File: config.mk
export PLATFORM = ihp-sg13g2
export DESIGN_NAME = calc_input_sequencer
export DESIGN_NICKNAME = d
export VERILOG_FILES = /design/src/rtl/calc_input_sequencer.sv
export SDC_FILE = /design/constraint.sdc
export NUM_CORES = 1
export LEC_CHECK = 0
export BUFFER_PORTS_ARGS = -buffer_cell sg13g2_buf_2
export CAP_MARGIN = 40
export CORE_ASPECT_RATIO = 1.2
export CORE_MARGIN = 20
export CORE_UTILIZATION = 50
export CTS_CLUSTER_DIAMETER = 120
export DETAILED_ROUTE_END_ITERATION = 10
export GPL_TIMING_DRIVEN = 0
export PLACE_DENSITY = 0.81
export SLEW_MARGIN = 20
export SYNTH_ARGS = -nofsm -noshare
export SYNTH_HDL_FRONTEND = slang
export SYNTH_SLANG_ARGS = --single-unit
File: constraint.sdc
create_clock -name clk -period 1.1 [get_ports clk]
set_input_delay 0.11 -clock clk [delete_from_list [all_inputs] [get_ports clk]]
set_output_delay 0.11 -clock clk [all_outputs]
set_load 0.02 [all_outputs]
File: src/rtl/calc_input_sequencer.sv
// Operand/opcode entry sequencer for the switch-entry ALU calculator.
// Captures OpA, OpB and OpCode on Enter edges, steps back on Undo edges, and drives the display select.
module calc_input_sequencer #(
  parameter int WIDTH = 16,
  parameter int OPW   = 2
) (
  input  logic             clk,
  input  logic             reset_n,
  input  logic [WIDTH-1:0] DataIn,
  input  logic             Enter,
  input  logic             Undo,
  output logic [WIDTH-1:0] OpA,
  output logic [WIDTH-1:0] OpB,
  output logic [OPW-1:0]   OpCode,
  output logic             LoadOpA,
  output logic             LoadOpB,
  output logic             LoadOpCode,
  output logic             ToDisplaySel,
  output logic [2:0]       State
);

  localparam logic [2:0] WAIT_OPA    = 3'd0;
  localparam logic [2:0] LOAD_OPA    = 3'd1;
  localparam logic [2:0] WAIT_OPB    = 3'd2;
  localparam logic [2:0] LOAD_OPB    = 3'd3;
  localparam logic [2:0] WAIT_OP     = 3'd4;
  localparam logic [2:0] LOAD_OP     = 3'd5;
  localparam logic [2:0] SHOW_RESULT = 3'd6;

  logic       enter_q;
  logic       undo_q;
  logic       enter_edge;
  logic       undo_edge;
  logic       press;
  logic [2:0] state_nx;
  logic       cap_a;
  logic       cap_b;
  logic       cap_op;

  assign enter_edge = Enter & ~enter_q;
  assign undo_edge  = Undo & ~undo_q;
  // Undo has priority over Enter when both rise together.
  assign press      = enter_edge & ~undo_edge;

  assign cap_a  = (State == WAIT_OPA) & press;
  assign cap_b  = (State == WAIT_OPB) & press;
  assign cap_op = (State == WAIT_OP)  & press;

  always_comb begin
    state_nx = State;
    case (State)
      WAIT_OPA:    if (press) state_nx = LOAD_OPA;
      LOAD_OPA:    state_nx = WAIT_OPB;
      WAIT_OPB: begin
        if (undo_edge)  state_nx = WAIT_OPA;
        else if (press) state_nx = LOAD_OPB;
      end
      LOAD_OPB:    state_nx = WAIT_OP;
      WAIT_OP: begin
        if (undo_edge)  state_nx = WAIT_OPB;
        else if (press) state_nx = LOAD_OP;
      end
      LOAD_OP:     state_nx = SHOW_RESULT;
      SHOW_RESULT: begin
        if (undo_edge)  state_nx = WAIT_OP;
        else if (press) state_nx = WAIT_OPA;
      end
      default:     state_nx = WAIT_OPA;
    endcase
  end

  // Moore outputs are registered from the next state so they change with State, glitch-free.
  always_ff @(posedge clk or negedge reset_n) begin
    if (!reset_n) begin
      enter_q      <= 1'b1;
      undo_q       <= 1'b1;
      State        <= WAIT_OPA;
      OpA          <= '0;
      OpB          <= '0;
      OpCode       <= '0;
      LoadOpA      <= 1'b0;
      LoadOpB      <= 1'b0;
      LoadOpCode   <= 1'b0;
      ToDisplaySel <= 1'b0;
    end else begin
      enter_q      <= Enter;
      undo_q       <= Undo;
      State        <= state_nx;
      LoadOpA      <= (state_nx == LOAD_OPA);
      LoadOpB      <= (state_nx == LOAD_OPB);
      LoadOpCode   <= (state_nx == LOAD_OP);
      ToDisplaySel <= (state_nx == SHOW_RESULT);
      if (cap_a)  OpA    <= DataIn;
      if (cap_b)  OpB    <= DataIn;
      if (cap_op) OpCode <= DataIn[OPW-1:0];
    end
  end

endmodule

==> results of run 1 <==
-- synth_stat cells --
master     n  share of area
buf_4      1         0.0048
o21ai_1    1         0.0030
nor2_1     1         0.0024
dfrbpq_1  43           0.69
mux2_1    34           0.20
nand2_1    3         0.0071
nand3_1    2         0.0059
xnor2_1    1         0.0048
inv_1      6          0.011
buf_2      1         0.0030
and4_1     1         0.0048
a21oi_1    3         0.0089
a21oi_2    1         0.0048
and2_1     3         0.0089
a221oi_1   1         0.0048
buf_8      3          0.023
nand4_1    2         0.0071
nand3b_1   1         0.0042
-- report_power, final --
group | internal [mW] | total, mW | switching, mW
combinational | 0.789 | 1.57 | 0.785
clock | 0.314 | 0.648 | 0.334
sequential | 3.00 | 3.22 | 0.222
-- logic make-up (layout without fill, tap and decap cells) --
| kind of cell | count (synthesis) | count (layout) | share of synthesized area |
|---|---|---|---|
| flops | 43 | 43 | 0.6898 |
| buf+inv | 11 | 105 | 0.04159 |
| xor+xnor | 1 | 1 | 0.004753 |
| simple gates | 13 | 13 | 0.04040 |
| mux | 34 | 34 | 0.2020 |
| compound gates | 6 | 6 | 0.02139 |
-- metrics by stage --
stage	instances	setup WS [ps]	util	cell area (sq um)	hold slack [ps]
final	202	63.20	0.7101	4004	83.81
after global routing	202	0.8108	0.7101	4004	57.48
after CTS	196	10.98	0.6918	3901	0.5787
after detailed placement	178	-246.6	0.6509	3671	243.2
after global placement	168	75.74	0.6380	3598	235.2
after floorplan	108	87.80	-	3054	160.8
-- layout make-up --
cell class,instances,area [sq um],area share
timing repair buffer,80,787.5,0.1966
multi-input combinational,54,821.9,0.2053
clock buffer,9,130.6,0.03262
inverter,6,34.47,0.008609
clock inverter,5,27.22,0.006797
sequential,43,2108,0.5265
buffer,5,94.35,0.02356
-- routing by layer --
layer / track usage / up-vias / wire [um]
Metal1: - / 599 / -
Metal2: 0.1400 / 519 / 2846
Metal5: 0 / - / 0
Metal3: 0.1040 / 23 / 2949
Metal4: 0 / 0 / 146
-- what timing repair did --
| item | CTS | global route |
|---|---|---|
| hold endpoints to repair | 1 | 1 |
| endpoints found under the setup margin | 16 | 23 |
| setup buffers | 3 | 5 |
| pin swaps | 1 | 1 |
| hold buffers | 1 | 1 |
| gates resized for setup | 9 | 5 |
-- final timing paths --
path	from	to	slack, ps	depth (start not counted)
worst max-delay path	enter_q	OpB[14]	60	6
worst min-delay path	DataIn[5]	OpB[5]	80	2
worst max register to register	enter_q	OpB[14]	60	6
worst min register to register	OpA[8]	OpA[8]	320	1
max in group asynchronous	reset_n	OpB[14]	150	5
min in group asynchronous	reset_n	OpB[10]	260	2
-- state kept, by name (all words and copies together) (netlist names) --
signal        flops
ToDisplaySel      1
State             3
LoadOpCode        1
enter_q           1
OpB              16
LoadOpA           1
LoadOpB           1
OpCode            2
undo_q            1
OpA              16
==> impl_metrics.toml, run 1 <==
[sta]
rsz0062_at_grt = "no"
min_period_ps = 1037
fin_crit_sh = 0.9425
tns_ps = 0
setup_violations = 0
slew_headroom = 0.9092
drv_fanout = 0
slew_viol_final = 0
finalClockSkew_ps = 4.158
worstMarginPinSlew_ps = 227.7
clock.fmax_ghz = 0.9645
hold_viol = 0

[routing]
ant_nets = 0
avgViaCountPerCell = 5.649
detail_route.wl_per_cell_um = 29.42
first_pass_iters = 4
wirelength_um = 5942
drtIter0Drc = 46
vias = 1141
drc = 0

[global_route]
grt_max_degree = 9
antenna_found_initial = 0
grt_pass1_vias = 1264
grt_pass1_wl_um = 8640
grt.total_usage = 0.05996
grt_overflow_total = 0

[die]
rows = 21
dieWidth_um = 111.3
die_area_sq_mm = 0.01398
dieHeight_um = 125.6
top_level_ports = 61
core_region_area_sq_mm = 0.005639
taps = 0
initial_utilization = 0.5415

[logic_synthesis]
synthesis.area_sq_mm = 0.003054
synth_nets = 128
ys_seq_area_frac = 0.6898
synth_seq_cells = 43
yosys_warnings = 1
avgSynthCellArea_sq_um = 28.27
syn_inst = 108
synth_cell_types = 18

[cts]
insertion_delay_ps = 220
tritoncts = "built"
cts.path.max_buffers = 2
cts_buffers = 9
root_buffer = "buf_4"
cts.clk_slew.worst_paths_ps = 40
cts.sinks = 43
h-tree-depth = 3

[layout]
final_common_cell = "buf_2"
final_cell_mix = "buf_2, dfrbpq_1, mux2_1, buf_1, buf_4"
synthToLayoutAreaGrowth_pct = 31.13
finish.net_count = 219
drive_above_1_share = 0.4109
fill_cells = 258
antenna_cells = 0

[place]
dpl.hpwl_um = 4563
place_congestion = 0.5471
portBuffers = 60

[critical_path]
crit_chain = "and2_2 > and4_1 > buf_8 > buf_8 > buf_8 > mux2_1"
cp.arrival_ps = 1140
slowest_stage = "dfrbpq_1"
worst-path-buf-inv = 3
worstPathMaxFanout = 8
path_delay_family = "simple AND/OR/NAND/NOR gates"
cpPeakStageDelay_ps = 190
path_common_cell = "buf_8"
required_ps = 1200
start_kind = "flop"
cp-end-kind = "flop"
crit_type = "flop to flop"

[status]
status = "finished clean"

[power_and_ir_drop]
powerDensity_mw_per_mm2 = 1360
power.total_mw = 5.445
p_leak_nw = 131.7
vdd_drop_max_mv = 6.493

[hold_path]
holdCritPathClass = "primary input to flop"

[job]
maxCapViolations = 0
Power figures use the tool's default switching activity.
==> run 2: changes to the inputs <==
Settings changed: CAP_MARGIN 40 to 30, SETUP_SLACK_MARGIN from default to 0.2.
==> impl_metrics.toml, run 2 (synthesis gave the netlist of run 1 again) <==
[routing]
dr_wl_metal3_um = 2812
ant_nets = 0
drc = 0
avgViaCountPerCell = 5.426
metal4_length_um = 33
detail_route.wl_per_cell_um = 29.38
wirelength_um = 6345
drtIter0Drc = 47
vias = 1172
first_pass_iters = 4
wirelength_metal2_um = 3499

[sta]
clock.fmax_ghz = 0.9853
worstMarginPinSlew_ps = 222.7
min_period_ps = 1015
hold_viol = 0
rsz0062_at_grt = "yes"
fin_crit_sh = 0.9227
setup_ws_ps = 85.06
slew_headroom = 0.9112
setup_violations = 0
drv_fanout = 0
slew_viol_final = 0
finalClockSkew_ps = 6.220

[critical_path]
cp.arrival_ps = 1120
start_kind = "flop"
required_ps = 1210
crit_type = "flop to flop"
slowest_stage = "dfrbpq_2"
worstPathMaxFanout = 8
cp.depth = 7
path_delay_family = "buffers and inverters"
crit_chain = "buf_8 > buf_16 > and4_1 > buf_8 > buf_16 > buf_16 > mux2_1"
path_common_cell = "buf_16"
worst-path-buf-inv = 5
cpPeakStageDelay_ps = 200
cp-end-kind = "flop"
ff2ff_path_depth = 7

[cts]
tritoncts = "built"
insertion_delay_ps = 230
h-tree-depth = 3
cts.path.max_buffers = 2
root_buffer = "buf_4"
cts.sinks = 43
cts.clk_slew.worst_paths_ps = 50
cts_buffers = 9

[global_route]
grt_pass1_wl_um = 9036
grt_max_degree = 9
antenna_found_initial = 0
grt.total_usage = 0.06160
grt_pass1_vias = 1257
grt_overflow_total = 0

[hold_path]
min_path_cells = 2
holdCritPathClass = "primary input to flop"

[power_and_ir_drop]
seq_power_share = 0.569
p_leak_nw = 126.7
power_frac_comb = 0.311
powerDensity_mw_per_mm2 = 1333
p_sw_mw = 1.409
switching_share = 0.2484
internal_power_mw = 4.265
vdd_drop_max_mv = 9.912
power_frac_clock = 0.120

[layout]
antenna_cells = 0
seqCellArea_sq_mm = 0.002110
synthToLayoutAreaGrowth_pct = 39.39
final_common_cell = "buf_2"
largest_registers = "OpA (16), OpB (16), State (3)"
finish.net_count = 231
multiInputGateArea_sq_um = 821.9
final_cell_mix = "buf_2, dfrbpq_1, mux2_1, buf_1, buf_4"
final_cells = 216
drive_above_1_share = 0.4120
fill_cells = 225

[die]
dieWidth_um = 111.3
core_region_area_sq_mm = 0.005639
initial_utilization = 0.5415
rows = 21
top_level_ports = 61
taps = 0
die_area_sq_mm = 0.01398
dieHeight_um = 125.6

[place]
portBuffers = 60
placed_cells = 178
post-place-ws_ps = -241.7
place_congestion = 0.5722
dpl.hpwl_um = 4605

[status]
status = "finished clean"

[job]
maxCapViolations = 0
run 2: path summary, 6_finish.rpt:
kind | end | slack (ps) | start
max | OpB[15] | 90 | State[1]
min | OpA[8] | 80 | DataIn[8]
max reg2reg | OpB[15] | 90 | State[1]
min reg2reg | OpB[11] | 320 | OpB[11]
max in group asynchronous | OpA[13] | 370 | reset_n
min in group asynchronous | OpB[2] | 210 | reset_n
run 2: layout make-up:
class / count / area share
flip-flops and latches: 43 / 0.4957
plain buffers: 5 / 0.03069
inverters: 6 / 0.01108
clock inverters: 5 / 0.006394
repair buffers: 92 / 0.2289
multi-input cells: 54 / 0.1931
clock buffers: 11 / 0.03410
run 2: layer usage:
layer | up-vias | global-route usage | share of wire
Metal1 | 622 | - | -
Metal2 | 544 | 0.1603 | 0.55
Metal4 | 0 | 0 | 0.0052
Metal5 | - | 0 | 0
Metal3 | 6 | 0.09444 | 0.44
run 2: through the flow:
| step | cell area, sq um | util | hold slack [ps] | TNS [ps] | power, mW |
|---|---|---|---|---|---|
| global placement | 3640 | 0.6454 | 234.7 | 0 | 4.735 |
| floorplan | 3095 | - | 160.8 | 0 | 4.089 |
| global route | 4257 | 0.7548 | 58.67 | 0 | 5.897 |
| CTS | 4113 | 0.7294 | 1.158 | 0 | 5.634 |
| finish | 4257 | 0.7548 | 81.09 | 0 | 5.674 |
| detailed placement | 3712 | 0.6583 | 243.2 | -3245 | 4.809 |
run 2: timing repair:
action,CTS,global route
hold buffers,0,2
setup buffers,10,10
gates cloned,0,0
hold endpoints to repair,0,2
pin swaps,3,1
gates resized for setup,19,6
setup endpoints to repair,36,36
run 2: worst register-to-register path, stage delays in order (launching register included):
cell	delay [ps]
dfrbpq_2	200
buf_8	80
buf_16	70
and4_1	180
buf_8	90
buf_16	70
buf_16	70
mux2_1	150
run 2: power groups by stage:
stage | sequential (mW) | combinational [mW] | clock, mW
after CTS | 3.23 | 1.70 | 0.698
final | 3.23 | 1.76 | 0.679
after detailed placement | 3.26 | 1.55 | 0
after global placement | 3.23 | 1.51 | 0
after floorplan | 3.58 | 0.506 | 0
after global routing | 3.28 | 1.87 | 0.755
